File: src/rtl/muldiv_pkg.sv
// Shared constants, state encoding and fast-path helper for the RV32M multiply/divide unit.
package muldiv_pkg;

  localparam int XLEN  = 32;
  localparam int CNT_W = 5;

  localparam logic [2:0] OP_MUL    = 3'b000;
  localparam logic [2:0] OP_MULH   = 3'b001;
  localparam logic [2:0] OP_MULHSU = 3'b010;
  localparam logic [2:0] OP_MULHU  = 3'b011;
  localparam logic [2:0] OP_DIV    = 3'b100;
  localparam logic [2:0] OP_DIVU   = 3'b101;
  localparam logic [2:0] OP_REM    = 3'b110;
  localparam logic [2:0] OP_REMU   = 3'b111;

  localparam logic [XLEN-1:0] DIV_ZERO_Q = 32'hFFFF_FFFF;
  localparam logic [XLEN-1:0] INT_MIN    = 32'h8000_0000;

  typedef enum logic [1:0] {
    IDLE = 2'd0,
    CALC = 2'd1,
    FIX  = 2'd2,
    DONE = 2'd3
  } state_e;

  // Divide-by-zero and signed overflow bypass the iterative datapath entirely.
  function automatic logic fast_path(input logic [2:0] f, input logic [XLEN-1:0] a,
                                     input logic [XLEN-1:0] b);
    logic div_zero;
    logic div_ovf;
    div_zero = (b == '0);
    div_ovf  = !f[0] && (a == INT_MIN) && (b == DIV_ZERO_Q);
    return f[2] && (div_zero || div_ovf);
  endfunction

endpackage

File: src/rtl/muldiv_if.sv
// Bundle between the decode/register-file side (master) and the multiply/divide unit (slave).
interface muldiv_if;
  import muldiv_pkg::*;

  // start is a request taken only while busy is low; there is no ready back-pressure,
  // so a start seen while busy is dropped. result_valid is a single-cycle write strobe
  // with result/rd_out valid alongside it; the consumer cannot stall it.
  logic            start;
  logic            flush;
  logic [2:0]      funct3;
  logic [XLEN-1:0] op_a;
  logic [XLEN-1:0] op_b;
  logic [4:0]      rd_in;
  logic            busy;
  logic            result_valid;
  logic [XLEN-1:0] result;
  logic [4:0]      rd_out;
  state_e          dbg_state;

  modport master (
    output start, flush, funct3, op_a, op_b, rd_in,
    input  busy, result_valid, result, rd_out, dbg_state
  );

  modport slave (
    input  start, flush, funct3, op_a, op_b, rd_in,
    output busy, result_valid, result, rd_out, dbg_state
  );

endinterface

File: src/rtl/muldiv_unit.sv
// Iterative RV32M multiply/divide unit: 32-step shift-add multiply and restoring divide on
// operand magnitudes, followed by a one-cycle sign fix-up.
module muldiv_unit
  import muldiv_pkg::*;
(
  input  logic     clk,
  input  logic     reset,
  muldiv_if.slave  bus
);

  state_e            state_q;
  logic [CNT_W-1:0]  cnt_q;
  logic [2:0]        op_q;
  logic [4:0]        rd_q;
  logic              sign_a_q;
  logic              sign_b_q;
  logic [XLEN-1:0]   mag_a_q;
  logic [XLEN-1:0]   mag_b_q;
  logic [2*XLEN-1:0] prod_q;
  logic [XLEN:0]     rem_q;
  logic [XLEN-1:0]   quo_q;
  logic [XLEN-1:0]   result_q;
  logic [4:0]        rd_out_q;
  logic              valid_q;

  logic              a_signed;
  logic              b_signed;
  logic              in_sign_a;
  logic              in_sign_b;
  logic [XLEN-1:0]   in_mag_a;
  logic [XLEN-1:0]   in_mag_b;
  logic [XLEN-1:0]   fast_res;
  logic [XLEN:0]     mul_sum;
  logic [2*XLEN-1:0] prod_d;
  logic [XLEN:0]     rem_shift;
  logic [XLEN:0]     div_trial;
  logic [XLEN:0]     rem_d;
  logic [XLEN-1:0]   quo_d;
  logic [2*XLEN-1:0] prod_fix;
  logic [XLEN-1:0]   quo_fix;
  logic [XLEN-1:0]   rem_fix;
  logic [XLEN-1:0]   fix_res;
  logic              unused_rem_top;

  always_comb begin
    a_signed = 1'b0;
    b_signed = 1'b0;
    case (bus.funct3)
      OP_MUL, OP_MULH, OP_DIV, OP_REM: begin
        a_signed = 1'b1;
        b_signed = 1'b1;
      end
      OP_MULHSU: a_signed = 1'b1;
      default: ;
    endcase
    in_sign_a = a_signed & bus.op_a[XLEN-1];
    in_sign_b = b_signed & bus.op_b[XLEN-1];
    in_mag_a  = in_sign_a ? -bus.op_a : bus.op_a;
    in_mag_b  = in_sign_b ? -bus.op_b : bus.op_b;
    if (bus.op_b == '0) fast_res = bus.funct3[1] ? bus.op_a : DIV_ZERO_Q;
    else                fast_res = bus.funct3[1] ? '0 : INT_MIN;
  end

  always_comb begin
    // Multiply: add multiplicand into the high half when the low bit is set, then shift right.
    mul_sum   = {1'b0, prod_q[2*XLEN-1:XLEN]} + {1'b0, (prod_q[0] ? mag_a_q : '0)};
    prod_d    = {mul_sum, prod_q[XLEN-1:1]};
    rem_shift = {rem_q[XLEN-1:0], quo_q[XLEN-1]};
    div_trial = rem_shift - {1'b0, mag_b_q};
    if (div_trial[XLEN]) begin
      rem_d = rem_shift;
      quo_d = {quo_q[XLEN-2:0], 1'b0};
    end else begin
      rem_d = div_trial;
      quo_d = {quo_q[XLEN-2:0], 1'b1};
    end
  end

  // Bit 32 only carries the borrow during a step; a stored remainder is always below the divisor.
  assign unused_rem_top = rem_q[XLEN];

  always_comb begin
    prod_fix = (sign_a_q ^ sign_b_q) ? -prod_q : prod_q;
    quo_fix  = (sign_a_q ^ sign_b_q) ? -quo_q : quo_q;
    rem_fix  = sign_a_q ? -rem_q[XLEN-1:0] : rem_q[XLEN-1:0];
    case (op_q)
      OP_MUL:                      fix_res = prod_fix[XLEN-1:0];
      OP_MULH, OP_MULHSU, OP_MULHU: fix_res = prod_fix[2*XLEN-1:XLEN];
      OP_DIV, OP_DIVU:             fix_res = quo_fix;
      default:                     fix_res = rem_fix;
    endcase
  end

  always_ff @(posedge clk) begin
    if (reset) begin
      state_q  <= IDLE;
      cnt_q    <= '0;
      op_q     <= '0;
      rd_q     <= '0;
      sign_a_q <= 1'b0;
      sign_b_q <= 1'b0;
      mag_a_q  <= '0;
      mag_b_q  <= '0;
      prod_q   <= '0;
      rem_q    <= '0;
      quo_q    <= '0;
      result_q <= '0;
      rd_out_q <= '0;
      valid_q  <= 1'b0;
    end else if (bus.flush) begin
      state_q <= IDLE;
      cnt_q   <= '0;
      valid_q <= 1'b0;
    end else begin
      case (state_q)
        IDLE: begin
          valid_q <= 1'b0;
          if (bus.start) begin
            op_q     <= bus.funct3;
            rd_q     <= bus.rd_in;
            sign_a_q <= in_sign_a;
            sign_b_q <= in_sign_b;
            mag_a_q  <= in_mag_a;
            mag_b_q  <= in_mag_b;
            prod_q   <= {{XLEN{1'b0}}, in_mag_b};
            rem_q    <= '0;
            quo_q    <= in_mag_a;
            cnt_q    <= '0;
            if (fast_path(bus.funct3, bus.op_a, bus.op_b)) begin
              result_q <= fast_res;
              rd_out_q <= bus.rd_in;
              valid_q  <= 1'b1;
              state_q  <= DONE;
            end else begin
              state_q <= CALC;
            end
          end
        end
        CALC: begin
          cnt_q <= cnt_q + CNT_W'(1);
          if (op_q[2]) begin
            rem_q <= rem_d;
            quo_q <= quo_d;
          end else begin
            prod_q <= prod_d;
          end
          if (cnt_q == CNT_W'(XLEN - 1)) state_q <= FIX;
        end
        FIX: begin
          result_q <= fix_res;
          rd_out_q <= rd_q;
          valid_q  <= 1'b1;
          state_q  <= DONE;
        end
        DONE: begin
          valid_q <= 1'b0;
          state_q <= IDLE;
        end
        default: state_q <= IDLE;
      endcase
    end
  end

  assign bus.busy         = (state_q != IDLE);
  // A flush arriving in DONE must still cancel the register-file write.
  assign bus.result_valid = valid_q & ~bus.flush;
  assign bus.result       = result_q;
  assign bus.rd_out       = rd_out_q;
  assign bus.dbg_state    = state_q;

endmodule

File: src/flat_wrapper.sv
// flat-port wrapper written by rule: the top's interface ports become plain ports
module muldiv_unit_flat import muldiv_pkg::*;
  (clk, reset, bus_start, bus_flush, bus_funct3, bus_op_a, bus_op_b, bus_rd_in, bus_busy, bus_result_valid, bus_result, bus_rd_out, bus_dbg_state);
  muldiv_if bus_i ();
  input  logic clk;
  input  logic reset;
  input wire logic [$bits(bus_i.start)-1:0] bus_start;
  input wire logic [$bits(bus_i.flush)-1:0] bus_flush;
  input wire logic [$bits(bus_i.funct3)-1:0] bus_funct3;
  input wire logic [$bits(bus_i.op_a)-1:0] bus_op_a;
  input wire logic [$bits(bus_i.op_b)-1:0] bus_op_b;
  input wire logic [$bits(bus_i.rd_in)-1:0] bus_rd_in;
  output wire logic [$bits(bus_i.busy)-1:0] bus_busy;
  output wire logic [$bits(bus_i.result_valid)-1:0] bus_result_valid;
  output wire logic [$bits(bus_i.result)-1:0] bus_result;
  output wire logic [$bits(bus_i.rd_out)-1:0] bus_rd_out;
  output wire logic [$bits(bus_i.dbg_state)-1:0] bus_dbg_state;
  assign bus_i.start = bus_start;
  assign bus_i.flush = bus_flush;
  assign bus_i.funct3 = bus_funct3;
  assign bus_i.op_a = bus_op_a;
  assign bus_i.op_b = bus_op_b;
  assign bus_i.rd_in = bus_rd_in;
  assign bus_busy = bus_i.busy;
  assign bus_result_valid = bus_i.result_valid;
  assign bus_result = bus_i.result;
  assign bus_rd_out = bus_i.rd_out;
  assign bus_dbg_state = bus_i.dbg_state;
  muldiv_unit u_core (.clk(clk), .reset(reset), .bus(bus_i));
endmodule
File: config.mk
export PLATFORM = ihp-sg13g2
export DESIGN_NAME = muldiv_unit_flat
export DESIGN_NICKNAME = d
export VERILOG_FILES = /design/src/rtl/muldiv_pkg.sv /design/src/rtl/muldiv_if.sv /design/src/rtl/muldiv_unit.sv /design/src/flat_wrapper.sv
export SDC_FILE = /design/constraint.sdc
export NUM_CORES = 1
export LEC_CHECK = 0
export ABC_CLOCK_PERIOD_IN_PS = 4000
export BUFFER_PORTS_ARGS = -buffer_cell sg13g2_buf_4
export CORE_UTILIZATION = 60
export CTS_BUF_LIST = sg13g2_buf_16
export CTS_CLUSTER_SIZE = 5
export DETAILED_ROUTE_END_ITERATION = 10
export PLACE_DENSITY = 0.76
export SYNTH_ARGS = -nofsm -noshare
export SYNTH_HDL_FRONTEND = slang
export SYNTH_SLANG_ARGS = --single-unit
export TNS_END_PERCENT = 100
File: constraint.sdc
create_clock -name clk -period 4 [get_ports clk]
set_clock_uncertainty 0.15 [all_clocks]
set_input_delay 0.8 -clock clk [delete_from_list [all_inputs] [get_ports clk]]
set_output_delay 0.8 -clock clk [all_outputs]
set_load 0.005 [all_outputs]
File: ihp-sg13g2_excerpts/config.mk
# Excerpt of ihp-sg13g2/config.mk
# A value set with ?= is a default, which the design's own settings replace.
export DONT_USE_CELLS += \
sg13g2_lgcp_1 \
sg13g2_sighold \
sg13g2_slgcp_1 \
sg13g2_dfrbp_2
export CORE_MARGIN ?= 17.5
export PLACE_DENSITY ?= 0.65
export MIN_ROUTING_LAYER    ?= Metal2
export MAX_ROUTING_LAYER    ?= Metal5
File: ihp-sg13g2_excerpts/tech.lef
# Excerpt of ihp-sg13g2/lef/sg13g2_tech.lef
LAYER Metal1
  TYPE ROUTING ;
  DIRECTION HORIZONTAL ;
  PITCH 0.42 ;
  WIDTH 0.16 ;
END Metal1
LAYER Metal2
  TYPE ROUTING ;
  DIRECTION VERTICAL ;
  PITCH 0.48 ;
  WIDTH 0.20 ;
END Metal2
LAYER Metal3
  TYPE ROUTING ;
  DIRECTION HORIZONTAL ;
  PITCH 0.42 ;
  WIDTH 0.20 ;
END Metal3
LAYER Metal4
  TYPE ROUTING ;
  DIRECTION VERTICAL ;
  PITCH 0.48 ;
  WIDTH 0.20 ;
END Metal4
LAYER Metal5
  TYPE ROUTING ;
  DIRECTION HORIZONTAL ;
  PITCH 0.42 ;
  WIDTH 0.20 ;
END Metal5
# Excerpt of ihp-sg13g2/lef/sg13g2_stdcell.lef
SITE CoreSite
  CLASS CORE ;
  SIZE 0.48 BY 3.78 ;
END CoreSite
File: ihp-sg13g2_excerpts/setRC.tcl
# Excerpt of ihp-sg13g2/setRC.tcl
# Resistance in kohm and capacitance in pF, per um of wire. Final timing uses extracted values instead.
set_layer_rc -layer Metal2 -resistance 2.53519E-03 -capacitance 1.69121E-04
set_layer_rc -layer Metal3 -resistance 1.54329E-03 -capacitance 1.82832E-04
set_layer_rc -layer Metal4 -resistance 6.31424E-04 -capacitance 1.66454E-04
set_layer_rc -layer Metal5 -resistance 6.84051E-04 -capacitance 8.57431E-05
set_wire_rc -signal -resistance 2.07259E-03 -capacitance 1.73072E-04
set_wire_rc -clock -resistance 2.48603E-03 -capacitance 1.44812E-04
File: ihp-sg13g2_excerpts/cells.lib
/* Excerpt of the cell library that the flow read, with its values unchanged. Cells: for some kinds
   of gate, the type with the most instances after synthesis of the first run. It also covers part
   of the worst setup path after layout of the first run. Some of that path's arcs have their delay
   table, in full. Where several tables fit an arc's edges, the slowest sets its delay; tables that
   set no delay on this path are left out. Other cells, attributes and tables are omitted. */
/* ihp-sg13g2/lib/sg13g2_stdcell_typ_1p20V_25C.lib */
library (sg13g2_stdcell_typ_1p20V_25C) {
  delay_model : table_lookup;
  capacitive_load_unit (1,pf);
  leakage_power_unit : "1pW";
  time_unit : "1ns";
  voltage_unit : "1V";
  nom_temperature : 25;
  nom_voltage : 1.2;
  operating_conditions (sg13g2_stdcell_typ_1p20V_25C) {
    process : 1;
    temperature : 25;
    voltage : 1.2;
  }
  lu_table_template (TIMING_DELAY_7x7ds1) {
    variable_1 : input_net_transition;
    variable_2 : total_output_net_capacitance;
  }
  cell (sg13g2_a21oi_1) {
    area : 9.072;
    cell_leakage_power : 114.477;
    pin (Y) {
      direction : "output";
      function : "!((A1*A2)+B1)";
      timing () {
        related_pin : "B1";
        timing_sense : negative_unate;
        timing_type : combinational;
        when : "(A1 * !A2)";
        cell_rise (TIMING_DELAY_7x7ds1) {
          index_1 ("0.0186, 0.0966, 0.174, 0.3294, 0.6408, 1.263, 2.5074");
          index_2 ("0.001, 0.0234, 0.039, 0.0648, 0.108, 0.18, 0.3");
          values ( \
            "0.0442518, 0.177882, 0.26846, 0.41776, 0.667508, 1.08338, 1.7764", \
            "0.0714742, 0.213119, 0.303945, 0.453705, 0.703854, 1.11994, 1.81422", \
            "0.0880628, 0.246723, 0.338496, 0.488213, 0.738568, 1.15557, 1.84807", \
            "0.110441, 0.306734, 0.407092, 0.56081, 0.811394, 1.22783, 1.92065", \
            "0.141166, 0.397947, 0.520893, 0.695059, 0.958079, 1.3774, 2.0701", \
            "0.181362, 0.523613, 0.681658, 0.900786, 1.2082, 1.66193, 2.36418", \
            "0.233712, 0.687653, 0.901985, 1.1898, 1.58521, 2.13159, 2.91669" \
          );
        }
      }
    }
    pin (A1) {
      direction : "input";
      capacitance : 0.00301392;
    }
    pin (A2) {
      direction : "input";
      capacitance : 0.00304949;
    }
    pin (B1) {
      direction : "input";
      capacitance : 0.00287829;
    }
  }
  cell (sg13g2_buf_1) {
    area : 7.2576;
    cell_leakage_power : 110.317;
    pin (X) {
      direction : "output";
      function : "A";
    }
    pin (A) {
      direction : "input";
      capacitance : 0.00226339;
    }
  }
  cell (sg13g2_buf_4) {
    area : 14.5152;
    pin (X) {
      direction : "output";
      function : "A";
      timing () {
        related_pin : "A";
        timing_sense : positive_unate;
        timing_type : combinational;
        cell_fall (TIMING_DELAY_7x7ds1) {
          index_1 ("0.0186, 0.0966, 0.174, 0.3294, 0.6408, 1.263, 2.5074");
          index_2 ("0.001, 0.0936, 0.156, 0.2592, 0.432, 0.72, 1.2");
          values ( \
            "0.0624446, 0.126646, 0.162059, 0.219971, 0.3164, 0.47678, 0.744084", \
            "0.0998451, 0.165055, 0.200625, 0.258456, 0.354944, 0.515315, 0.782426", \
            "0.124525, 0.191821, 0.227359, 0.285247, 0.381483, 0.541902, 0.809068", \
            "0.159644, 0.231784, 0.267445, 0.325087, 0.421314, 0.581694, 0.848629", \
            "0.206049, 0.287523, 0.324136, 0.381138, 0.476863, 0.636349, 0.903047", \
            "0.260422, 0.356317, 0.393672, 0.451581, 0.546171, 0.704788, 0.970741", \
            "0.316414, 0.433542, 0.476436, 0.536923, 0.632485, 0.792146, 1.05667" \
          );
        }
      }
    }
    pin (A) {
      direction : "input";
      capacitance : 0.00370215;
    }
  }
  cell (sg13g2_nand2_1) {
    area : 7.2576;
    cell_leakage_power : 81.2456;
    pin (Y) {
      direction : "output";
      function : "!(A*B)";
    }
    pin (A) {
      direction : "input";
      capacitance : 0.00288593;
    }
    pin (B) {
      direction : "input";
      capacitance : 0.00297812;
    }
  }
  cell (sg13g2_nor2_1) {
    area : 7.2576;
    cell_leakage_power : 82.9235;
    pin (Y) {
      direction : "output";
      function : "!(A+B)";
    }
    pin (A) {
      direction : "input";
      capacitance : 0.00304068;
    }
    pin (B) {
      direction : "input";
      capacitance : 0.00291906;
    }
  }
  cell (sg13g2_nor4_2) {
    area : 21.7728;
    pin (Y) {
      direction : "output";
      function : "!(A+B+C+D)";
      timing () {
        related_pin : "B";
        timing_sense : negative_unate;
        timing_type : combinational;
        cell_rise (TIMING_DELAY_7x7ds1) {
          index_1 ("0.0186, 0.0966, 0.174, 0.3294, 0.6408, 1.263, 2.5074");
          index_2 ("0.001, 0.0468, 0.078, 0.1296, 0.216, 0.36, 0.6");
          values ( \
            "0.106402, 0.381209, 0.565723, 0.870422, 1.38039, 2.23012, 3.64633", \
            "0.131772, 0.407908, 0.592791, 0.898184, 1.40872, 2.25888, 3.6756", \
            "0.148284, 0.429142, 0.614416, 0.91995, 1.43094, 2.28123, 3.69725", \
            "0.171035, 0.469407, 0.655678, 0.961455, 1.47611, 2.32276, 3.73989", \
            "0.198486, 0.541047, 0.735455, 1.04524, 1.55715, 2.40812, 3.82583", \
            "0.229612, 0.652975, 0.869757, 1.19948, 1.724, 2.5772, 3.99471", \
            "0.283305, 0.82364, 1.08197, 1.45514, 2.02385, 2.90841, 4.33699" \
          );
        }
      }
    }
    pin (A) {
      direction : "input";
      capacitance : 0.00575888;
    }
    pin (B) {
      direction : "input";
      capacitance : 0.00571716;
    }
    pin (C) {
      direction : "input";
      capacitance : 0.00567206;
    }
    pin (D) {
      direction : "input";
      capacitance : 0.00553397;
    }
  }
}
==> Cells and area after synthesis of the first run, for the excerpt's cell types <==
{ "synth_cells_by_type": {"columns": ["cell_type", "count", "total_area_um2"], "rows": [
  ["nor2_1", 397, 2881.3],
  ["a21oi_1", 348, 3157.1],
  ["buf_1", 342, 2482.1],
  ["nand2_1", 334, 2424.0],
  ["buf_4", 19, 275.8],
  ["nor4_2", 12, 261.3],
  ["types not in the excerpt (33)", 1506, 25704.2],
  ["all cells", 2958, 37185.8]
]} }

==> Worst setup path after layout of the first run, arc by arc <==
With extracted wires. A load is pins plus wire; the timer also models wire resistance, so a delay can differ from the table's value at that load.
{ "layout_launch": {"path_type": "input-to-reg", "port_arrival_ns": 0.8000} }
{ "layout_path_arcs": {"columns": ["cell_type", "arc", "edge_in_out", "input_wire_delay_ns", "in_slew_ns", "fanout", "load_pF", "cell_delay_ns", "t_out_ns"], "rows": [
  ["buf_4", "A to X", "fall to fall", 0.0000, 0.0001, 5, 0.0292, 0.0729, 0.8730],
  ["nor4_2", "B to Y", "fall to rise", 0.0002, 0.0352, 3, 0.0148, 0.1947, 1.0679],
  ["nand4_1", "C to Y", "rise to fall", 0.0002, 0.1783, 3, 0.0136, 0.2308, 1.2989],
  ["nor4_2", "D to Y", "fall to rise", 0.0001, 0.1856, 2, 0.0081, 0.1516, 1.4506],
  ["and4_1", "C to X", "rise to rise", 0.0001, 0.1456, 4, 0.0322, 0.2869, 1.7376],
  ["nand4_1", "B to Y", "rise to fall", 0.0014, 0.1474, 1, 0.0060, 0.1521, 1.8910],
  ["buf_2", "A to X", "fall to fall", 0.0001, 0.1122, 3, 0.0150, 0.1213, 2.0124],
  ["or3_1", "C to X", "fall to fall", 0.0003, 0.0375, 4, 0.0164, 0.1711, 2.1838],
  ["or4_1", "D to X", "fall to fall", 0.0002, 0.0753, 3, 0.0114, 0.1997, 2.3837],
  ["or3_1", "C to X", "fall to fall", 0.0002, 0.0676, 3, 0.0146, 0.1763, 2.5601],
  ["nor3_2", "C to Y", "fall to rise", 0.0002, 0.0693, 2, 0.0300, 0.1945, 2.7548],
  ["nand2b_2", "B to Y", "rise to fall", 0.0012, 0.2178, 2, 0.0110, 0.0991, 2.8550],
  ["o21ai_1", "A2 to Y", "fall to rise", 0.0002, 0.0737, 1, 0.0182, 0.2037, 3.0589],
  ["a21oi_2", "A1 to Y", "rise to fall", 0.0005, 0.2260, 3, 0.0129, 0.1257, 3.1850],
  ["or2_1", "B to X", "fall to fall", 0.0001, 0.0868, 2, 0.0174, 0.1618, 3.3469],
  ["buf_4", "A to X", "fall to fall", 0.0004, 0.0708, 7, 0.0355, 0.1112, 3.4585],
  ["buf_4", "A to X", "fall to fall", 0.0003, 0.0417, 8, 0.0389, 0.0995, 3.5583],
  ["buf_1", "A to X", "fall to fall", 0.0009, 0.0435, 5, 0.0205, 0.1114, 3.6706],
  ["a21oi_1", "B1 to Y", "fall to rise", 0.0002, 0.0717, 1, 0.0058, 0.0927, 3.7636],
  ["a21oi_1", "B1 to Y", "rise to fall", 0.0000, 0.0800, 1, 0.0036, 0.0475, 3.8112],
  ["nor2_1", "B to Y", "fall to rise", 0.0000, 0.0481, 1, 0.0021, 0.0509, 3.8621]
]} }
{ "layout_path_end": {"arrival_ns": 3.8621, "required_ns": 4.0079, "setup_slack_ns": 0.1458} }

==> results of run 1 <==
-- worst max-delay path: cells and delay by family --
kind / cells / cell delay, ns
compound gates: 4 / 0.47
simple gates: 12 / 2.06
buf+inv: 5 / 0.51
-- per-stage QoR --
stage | setup WS [ns] | utilization [%] | power (mW) | TNS (ns) | area, um^2
after floorplan | 0.392 | - | 4.23 | 0 | 39000
after global placement | 0.0429 | 64.2 | 4.43 | 0 | 39200
after detailed placement | -0.0543 | 64.2 | 4.46 | -0.630 | 39200
after CTS | 0.164 | 69.0 | 7.77 | 0 | 42200
after global routing | -0.0143 | 69.1 | 8.01 | -0.0143 | 42200
final | 0.146 | 69.1 | 7.80 | 0 | 42200
-- power breakdown --
group	switching [mW]	internal, mW
registers	0.0723	3.46
logic	0.596	0.346
clock network	0.965	2.35
-- what timing repair did --
item / CTS / global route
setup endpoints to repair: 0 / 29
resized for setup: 0 / 0
setup buffers: 0 / 6
-- flip-flops by register name, summed over array words and instances (netlist names), 2 cells and up --
| signal | count |
|---|---|
| u_core.bus.dbg_state | 2 |
| u_core.bus.rd_out | 5 |
| u_core.bus.result | 32 |
| u_core.cnt_q | 5 |
| u_core.mag_a_q | 32 |
| u_core.mag_b_q | 32 |
| u_core.op_q | 3 |
| u_core.prod_q | 64 |
| u_core.quo_q | 32 |
| u_core.rd_q | 5 |
| u_core.rem_q | 32 |
-- area by class of cell --
type	count	area share, %
inverter	107	1.39
clock inverter	1	0.0258
sequential	247	28.7
tie	247	4.25
timing repair buffer	358	8.23
clock buffer	65	6.98
multi-input combinational	2202	50.5
-- worst min path at each step --
stage,endpoint,cells after the start,from,slack [ns]
CTS,u_core.bus.result[8]$_SDFFE_PP0P_,2,u_core.bus.result[8]$_SDFFE_PP0P_,0.14
global placement,u_core.bus.result[29]$_SDFFE_PP0P_,2,u_core.bus.result[29]$_SDFFE_PP0P_,0.13
detailed placement,u_core.bus.result[8]$_SDFFE_PP0P_,2,u_core.bus.result[8]$_SDFFE_PP0P_,0.14
finish,u_core.bus.result[9]$_SDFFE_PP0P_,2,u_core.bus.result[9]$_SDFFE_PP0P_,0.14
floorplan,u_core.bus.result[23]$_SDFFE_PP0P_,2,u_core.bus.result[23]$_SDFFE_PP0P_,0.12
global route,u_core.bus.result[9]$_SDFFE_PP0P_,2,u_core.bus.result[9]$_SDFFE_PP0P_,0.16
-- cells in the mapped netlist --
cell type / number / area (um^2)
and3_2: 1 / 12.7
nand2_1: 334 / 2420
nand4_1: 32 / 348
inv_2: 3 / 21.8
xor2_1: 64 / 929
mux2_1: 4 / 72.6
nor3_2: 5 / 81.6
buf_4: 19 / 276
nor4_1: 22 / 240
nand3_1: 43 / 390
nand2b_1: 59 / 535
a22oi_1: 58 / 629
nor4_2: 12 / 261
a21oi_2: 3 / 43.5
buf_2: 37 / 336
xnor2_1: 224 / 3250
a21oi_1: 348 / 3160
or2_1: 32 / 290
or3_1: 11 / 140
and2_1: 47 / 426
nor2_1: 397 / 2880
tiehi: 1 / 7.26
o21ai_1: 257 / 2330
buf_8: 2 / 47.2
inv_1: 104 / 566
a21o_1: 33 / 419
nand2b_2: 2 / 29.0
nor3_1: 80 / 726
dfrbpq_1: 247 / 12100
and3_1: 11 / 140
a221oi_1: 51 / 740
nor2b_2: 1 / 12.7
or4_1: 10 / 145
buf_16: 1 / 45.4
and4_1: 10 / 145
buf_1: 342 / 2480
nand3b_1: 10 / 127
nor2b_1: 39 / 354
nor2_2: 2 / 21.8
-- per-layer routing --
layer / routed length [um] / GRT usage, % / share of wire (%)
Metal4: 6390 / 0.873 / 7.2
Metal5: 206 / 0 / 0.23
Metal2: 42900 / 34.7 / 49
Metal3: 38800 / 22.1 / 44
-- logic make-up after synthesis --
logic type / share of synthesized area, %
AOI/OAI and AO/OA: 19.7
DFF: 32.5
other: 0.0195
xor gates and xnor gates: 11.2
muxes: 0.195
buffers and inverters: 10.1
and+or+nand+nor: 26.2
==> impl_metrics.env, run 1 <==
export IMPL_status="finished clean"
export IMPL_grt_pass1_vias=19700
export IMPL_root_buffer="buf_16"
export IMPL_hold_path_class="reg2reg"
export IMPL_first_pass_iters=5
export IMPL_place_congestion=0.558
export IMPL_tap_cells=0
export IMPL_cts_tree="done"
export IMPL_mostFrequentLayoutCells="397 x nor2_1, 348 x a21oi_1, 334 x nand2_1, 257 x o21ai_1"
export IMPL_clock_path_buffers=3
export IMPL_dp_cells=3155
export IMPL_critPathLaunchType="primary input"
export IMPL_p_leak_nw=1410
export IMPL_endpoint="u_core.bus.rd_out[1]$_SDFFE_PP0P_"
export IMPL_ctsHtreeMaxLevel=3
export IMPL_fin_crit_sh_pct=96.4
export IMPL_r2r_start="u_core.prod_q[1]$_SDFFE_PP0P_"
export IMPL_holdWs_ns=0.140
export IMPL_vdd_drop_max_v=0.00712
export IMPL_ys_seq_elements=247
export IMPL_gr_usage_all_layers_pct=14.1
export IMPL_endpoint_kind="register"
export IMPL_ant_nets=0
export IMPL_max_stage_delay_ns=0.29
export IMPL_period_minus_slack_ns=3.85
export IMPL_worst_pin_slew_ns=0.546
export IMPL_syn_area_per_cell_um2=12.6
export IMPL_worstPathRequired_ns=4.01
export IMPL_cts_made_buffers=59
export IMPL_nNetsFinal=3298
export IMPL_p_per_area_nw_per_um2=185
export IMPL_drv_slew=0
export IMPL_crit_chain="buf_4 -> nor4_2 -> nand4_1 -> nor4_2 -> and4_1 -> nand4_1 -> buf_2 -> or3_1 -> or4_1 -> or3_1 -> nor3_2 -> nand2b_2 -> o21ai_1 -> a21oi_2 -> or2_1 -> buf_4 -> buf_4 -> buf_1 -> a21oi_1 -> a21oi_1 -> nor2_1"
export IMPL_grt_max_degree=9
export IMPL_core_um2=61100
export IMPL_clk_pin_slew_ns=0.02
export IMPL_holdBufCountCts=0
export IMPL_die_area_um2=80600
export IMPL_slew_headroom_pct=78.2
export IMPL_final_hold_viol_count=0
export IMPL_arrival_ns=3.86
export IMPL_antenna_found_initial=0
export IMPL_via_per_inst=6.40
export IMPL_dpl_hpwl_um=70500
export IMPL_cp_common_cell="buf_4"
export IMPL_postRouteWirelength_um=88300
export IMPL_synth_cells=2958
export IMPL_cp_max_fo=8
export IMPL_ff2ff_setup_slack_ns=0.21
export IMPL_start_util_pct=60.9
export IMPL_drt_iter0_markers=1604
export IMPL_ys_warnings_count=1
export IMPL_crit_type="in2reg"
export IMPL_drcViolationCount=0
export IMPL_cap_violations=0
export IMPL_yosysSeqAreaShare_pct=32.5
export IMPL_layout_commonest_cell="nor2_1"
export IMPL_fillCellCount=3090
export IMPL_rr_worst_depth=18
export IMPL_grt_ovfl_total=0
export IMPL_multiInputGateArea_um2=21300
export IMPL_crit_path_top_delay_cell="and4_1"
export IMPL_io_buffers=116
export IMPL_insertion_delay_ns=0.28
export IMPL_num_antenna_cells=0
export IMPL_drv_fanout=0
export IMPL_final_cells=3227
export IMPL_std_cell_rows=65
export IMPL_io_pins=117
export IMPL_setup_viol=0
export IMPL_drive_gt1_share_pct=6.85
export IMPL_max_freq_mhz=259
export IMPL_grt_pass1_wl_um=135000
export IMPL_cts_sinks=247
export IMPL_die_y_um=284
export IMPL_regToRegEndpoint="u_core.bus.result[30]$_SDFFE_PP0P_"
export IMPL_startpoint="bus_op_a[1]"
export IMPL_synth_cell_types=39
export IMPL_wl_per_cell_um=27.4
export IMPL_vias=20700
export IMPL_syn_to_final_growth_pct=13.5
export IMPL_die_x_um=284
export IMPL_syn_area_um2=37200
export IMPL_regArea_um2=12100
Note: power is estimated with default switching activity, not from simulation.
==> inputs of run 2 (changes only) <==
--- a/config.mk
+++ b/config.mk
@@ -7,10 +7,12 @@
 export LEC_CHECK = 0
 export ABC_CLOCK_PERIOD_IN_PS = 4000
 export BUFFER_PORTS_ARGS = -buffer_cell sg13g2_buf_4
+export CORE_MARGIN = 35
 export CORE_UTILIZATION = 60
 export CTS_BUF_LIST = sg13g2_buf_16
 export CTS_CLUSTER_SIZE = 5
 export DETAILED_ROUTE_END_ITERATION = 10
+export GPL_ROUTABILITY_DRIVEN = 0
 export PLACE_DENSITY = 0.76
 export SYNTH_ARGS = -nofsm -noshare
 export SYNTH_HDL_FRONTEND = slang
==> impl_metrics.env, run 2 (synthesis gave the netlist of run 1 again) <==
export IMPL_cts_sinks=247
export IMPL_postCtsSetupRepairBufs=0
export IMPL_regMostFlops="u_core.prod_q"
export IMPL_hold_path_class="reg2reg"
export IMPL_wl_metal2_um=44400
export IMPL_ant_nets=0
export IMPL_dpl_hpwl_um=74000
export IMPL_crit_chain="buf_4 -> nor4_2 -> nand4_1 -> nor4_2 -> and4_1 -> nand4_1 -> or3_1 -> or4_1 -> or3_1 -> nor3_2 -> nand2b_2 -> o21ai_1 -> a21oi_2 -> or2_1 -> buf_1 -> buf_2 -> buf_1 -> a21oi_1 -> nor2_1"
export IMPL_cp_max_fo=8
export IMPL_endpoint_kind="register"
export IMPL_vdd_drop_max_v=0.00691
export IMPL_root_buffer="buf_16"
export IMPL_drv_slew=0
export IMPL_dp_cells=3159
export IMPL_core_um2=61100
export IMPL_die_x_um=319
export IMPL_setup_viol=0
export IMPL_vias=20800
export IMPL_tap_cells=0
export IMPL_die_area_um2=102000
export IMPL_via_per_inst=6.44
export IMPL_clk_pin_slew_ns=0.02
export IMPL_largest_reg_flops=64
export IMPL_cap_violations=0
export IMPL_wl_per_cell_um=28.3
export IMPL_postRouteWirelength_um=91300
export IMPL_gr_usage_all_layers_pct=11.3
export IMPL_layout_commonest_cell="nor2_1"
export IMPL_p_sw_mw=1.65
export IMPL_cts_made_buffers=59
export IMPL_ctsHtreeMaxLevel=3
export IMPL_nNetsFinal=3301
export IMPL_drive_gt1_share_pct=6.75
export IMPL_drv_fanout=0
export IMPL_drt_iter0_markers=1800
export IMPL_dr_wl_metal4_um=6480
export IMPL_die_y_um=319
export IMPL_ctsResizeCount=0
export IMPL_slew_headroom_pct=74.1
export IMPL_share_seq_of_total_power_pct=45.2
export IMPL_num_antenna_cells=0
export IMPL_swShare_pct=21.1
export IMPL_crit_type="in2reg"
export IMPL_critPathLaunchType="primary input"
export IMPL_fin_crit_sh_pct=94.8
export IMPL_power_internal_mw=6.17
export IMPL_holdBufCountCts=0
export IMPL_std_cell_rows=65
export IMPL_cts_tree="done"
export IMPL_p_leak_nw=1410
export IMPL_postLayoutCellArea_um2=42200
export IMPL_syn_to_final_growth_pct=13.6
export IMPL_insertion_delay_ns=0.28
export IMPL_io_buffers=116
export IMPL_worst_pin_slew_ns=0.650
export IMPL_final_hold_viol_count=0
export IMPL_final_util_pct=69.1
export IMPL_drcViolationCount=0
export IMPL_p_per_area_nw_per_um2=185
export IMPL_clock_path_buffers=3
export IMPL_grt_ovfl_total=0
export IMPL_worstPathRequired_ns=4.00
export IMPL_final_cells=3230
export IMPL_status="finished clean"
export IMPL_first_pass_iters=7
export IMPL_max_freq_mhz=264
export IMPL_grt_pass1_wl_um=138000
export IMPL_dpl_cell_area_um2=39200
export IMPL_metal3_length_um=40100
export IMPL_io_pins=117
export IMPL_grt_pass1_vias=20100
export IMPL_pwr_share_comb_pct=12.2
export IMPL_grt_max_degree=9
export IMPL_start_util_pct=60.9
export IMPL_max_stage_delay_ns=0.30
export IMPL_antenna_found_initial=0
export IMPL_clockPowerShare_pct=42.6
export IMPL_period_minus_slack_ns=3.79
export IMPL_arrival_ns=3.79
export IMPL_crit_path_top_delay_cell="and4_1"
export IMPL_mostFrequentLayoutCells="397 x nor2_1, 348 x a21oi_1, 334 x nand2_1, 257 x o21ai_1"
==> run 2: cell types whose count changed in the layout (fill, tap and decap cells not counted) <==
cell | previous run | this run
buf_1 | 232 | 238
buf_2 | 7 | 5
buf_4 | 119 | 118
==> run 2: path summary, 6_finish.rpt <==
path	cells past startpoint	slack (ns)	start	end
worst max register to register	18	0.28	u_core.prod_q[1]$_SDFFE_PP0P_	u_core.bus.result[30]$_SDFFE_PP0P_
worst min register to register	2	0.14	u_core.bus.result[10]$_SDFFE_PP0P_	u_core.bus.result[10]$_SDFFE_PP0P_
worst min-delay path	2	0.14	u_core.bus.result[10]$_SDFFE_PP0P_	u_core.bus.result[10]$_SDFFE_PP0P_
worst max-delay path	19	0.21	bus_op_a[0]	u_core.bus.rd_out[4]$_SDFFE_PP0P_
==> run 2: worst max-delay path: cells and delay by family <==
family,cells,cell delay [ns]
simple gates,12,2.08
compound gates,3,0.40
buf+inv,4,0.50
==> run 2: layout make-up <==
type,instances,area (um^2)
Clock inverter,1,10.9
Fill cell,3083,18900
Multi-Input combinational cell,2202,21300
Clock buffer,65,2950
Timing Repair Buffer,361,3490
Sequential cell,247,12100
Tie cell,247,1790
Inverter,107,588
==> run 2: routing by layer <==
metal | part of all wire (%) | track usage (%) | up-vias
Metal3 | 44 | 17.9 | 1000
Metal2 | 49 | 27.6 | 9530
Metal1 | - | - | 10200
Metal4 | 7.1 | 0.579 | 35
Metal5 | 0.33 | 0.0367 | -
==> run 2: power by group through the flow <==
stage,clock [mW],sequential (mW),combinational [mW]
finish,3.33,3.53,0.955
global route,3.43,3.54,1.04
CTS,3.32,3.53,0.921
detailed placement,0,3.56,0.912
global placement,0,3.55,0.884
floorplan,0,3.50,0.728
==> run 2: metrics by stage <==
| stage | hold slack [ns] | power [mW] | setup TNS (ns) | setup WS [ns] |
|---|---|---|---|---|
| floorplan | 0.120 | 4.23 | 0 | 0.392 |
| global placement | 0.126 | 4.44 | 0 | 0.0830 |
| detailed placement | 0.135 | 4.47 | -0.119 | -0.0395 |
| CTS | 0.141 | 7.77 | 0 | 0.227 |
| global route | 0.161 | 8.01 | -0.234 | -0.0523 |
| finish | 0.141 | 7.82 | 0 | 0.207 |
==> inputs of run 3 (changes only) <==
--- a/config.mk
+++ b/config.mk
@@ -13,7 +13,10 @@
 export CTS_CLUSTER_SIZE = 5
 export DETAILED_ROUTE_END_ITERATION = 10
 export GPL_ROUTABILITY_DRIVEN = 0
+export MAX_ROUTING_LAYER = Metal4
 export PLACE_DENSITY = 0.76
+export RECOVER_POWER = 50
+export SLEW_MARGIN = 20
 export SYNTH_ARGS = -nofsm -noshare
 export SYNTH_HDL_FRONTEND = slang
 export SYNTH_SLANG_ARGS = --single-unit
==> impl_metrics.env, run 3 (synthesis gave the netlist of run 1 again) <==
export IMPL_status="finished clean"
export IMPL_io_pins=117
export IMPL_endpoint_kind="register"
export IMPL_drt_iter0_markers=1854
export IMPL_hold_path_class="reg2reg"
export IMPL_fin_ws_ns=0.221
export IMPL_vdd_drop_max_v=0.00682
export IMPL_syn_to_final_growth_pct=13.5
export IMPL_tap_cells=0
export IMPL_dp_cells=3159
export IMPL_cts_sinks=247
export IMPL_die_x_um=319
export IMPL_final_util_pct=69.1
export IMPL_drcViolationCount=0
export IMPL_ant_nets=0
export IMPL_critPathLaunchType="primary input"
export IMPL_holdWs_ns=0.137
export IMPL_crit_path_top_delay_cell="and4_1"
export IMPL_worst_pin_slew_ns=0.657
export IMPL_drive_gt1_share_pct=5.36
export IMPL_num_antenna_cells=0
export IMPL_clock_path_buffers=3
export IMPL_cp_common_cell="buf_1"
export IMPL_antenna_found_initial=0
export IMPL_ff2ff_setup_slack_ns=0.27
export IMPL_crit_chain="buf_4 -> nor4_2 -> and4_1 -> and4_1 -> nand4_1 -> buf_1 -> nor4_2 -> nand2b_2 -> or4_1 -> nor3_1 -> and3_1 -> nand2b_1 -> o21ai_1 -> a21oi_2 -> or2_1 -> buf_1 -> buf_2 -> buf_1 -> a21oi_1 -> nor2_1"
export IMPL_p_total_mw=7.82
export IMPL_die_area_um2=102000
export IMPL_core_um2=61100
export IMPL_arrival_ns=3.78
export IMPL_setup_viol=0
export IMPL_max_stage_delay_ns=0.25
export IMPL_metal3_length_um=40500
export IMPL_die_y_um=319
export IMPL_cp_max_fo=8
export IMPL_io_buffers=116
export IMPL_max_freq_mhz=265
export IMPL_slew_headroom_pct=73.8
export IMPL_cts_made_buffers=59
export IMPL_min_from="u_core.bus.result[10]$_SDFFE_PP0P_"
export IMPL_layout_commonest_cell="nor2_1"
export IMPL_grt_pass1_vias=20200
export IMPL_final_hold_viol_count=0
export IMPL_ctsResizeCount=0
export IMPL_wl_metal2_um=44100
export IMPL_ctsHtreeMaxLevel=3
export IMPL_grt_ovfl_total=0
export IMPL_startpoint="bus_op_b[0]"
export IMPL_fin_crit_sh_pct=94.5
export IMPL_mostFrequentLayoutCells="397 x nor2_1, 348 x a21oi_1, 334 x nand2_1, 257 x o21ai_1"
export IMPL_root_buffer="buf_16"
export IMPL_gr_usage_all_layers_pct=15.6
export IMPL_period_minus_slack_ns=3.78
export IMPL_vias=20800
export IMPL_via_per_inst=6.43
export IMPL_worstPathRequired_ns=4.00
export IMPL_postRouteWirelength_um=91500
export IMPL_p_leak_nw=1400
export IMPL_dr_wl_metal4_um=6880
export IMPL_grt_pass1_wl_um=138000
export IMPL_start_util_pct=60.9
export IMPL_cap_violations=0
export IMPL_post_place_ws_ns=-0.0395
export IMPL_r2r_start="u_core.prod_q[1]$_SDFFE_PP0P_"
export IMPL_crit_type="in2reg"
export IMPL_insertion_delay_ns=0.28
export IMPL_first_pass_iters=5
export IMPL_std_cell_rows=65
export IMPL_drv_slew=0
export IMPL_p_per_area_nw_per_um2=185
export IMPL_grt_max_degree=9
export IMPL_dpl_hpwl_um=74000
export IMPL_regMostFlops="u_core.prod_q"
export IMPL_final_cells=3230
export IMPL_wl_per_cell_um=28.3
export IMPL_clk_pin_slew_ns=0.02
export IMPL_cts_tree="done"
export IMPL_nNetsFinal=3301
export IMPL_drv_fanout=0
export IMPL_largest_reg_flops=64
run 3: power by group:
| group | switching [mW] | total, mW | internal [mW] |
|---|---|---|---|
| clock | 0.974 | 3.33 | 2.36 |
| combinational | 0.608 | 0.956 | 0.347 |
| sequential | 0.0707 | 3.53 | 3.46 |
run 3: stage by stage:
step                setup TNS (ns)  instance area (um^2)
detailed placement          -0.119                 39200
global route                -0.227                 42200
floorplan                        0                 39000
CTS                              0                 42200
finish                           0                 42200
global placement                 0                 39200
run 3: timing repair:
| item | CTS | global route |
|---|---|---|
| endpoints found under the setup margin | 0 | 22 |
| hold buffers | 0 | 0 |
| setup buffers | 0 | 5 |
run 3: final timing paths:
check,to,depth (start not counted)
hold reg to reg,u_core.bus.result[10]$_SDFFE_PP0P_,2
hold / removal,u_core.bus.result[10]$_SDFFE_PP0P_,2
setup / recovery,u_core.bus.rd_out[4]$_SDFFE_PP0P_,20
setup reg to reg,u_core.bus.result[30]$_SDFFE_PP0P_,18
run 3: area by class of cell:
type | count | area (um^2)
multi-input cells | 2202 | 21300
fillers | 3089 | 18900
flip-flops and latches | 247 | 12100
repair buffers | 361 | 3450
clock buffers | 65 | 2950
tie cells | 247 | 1790
inverters | 107 | 588
clock inverters | 1 | 10.9
run 3: critical path, delay by kind of cell:
family	cells	cell delay, ns
AND/OR/NAND/NOR	12	2.00
buffers and inverters	5	0.66
AO/OA/AOI/OAI	3	0.32
run 3: layer usage:
layer	up-vias	GRT usage, %	part of all wire [%]
Metal5	-	-	0
Metal4	0	0.501	7.5
Metal3	1022	17.9	44
Metal2	9525	27.7	48
Metal1	10200	-	-
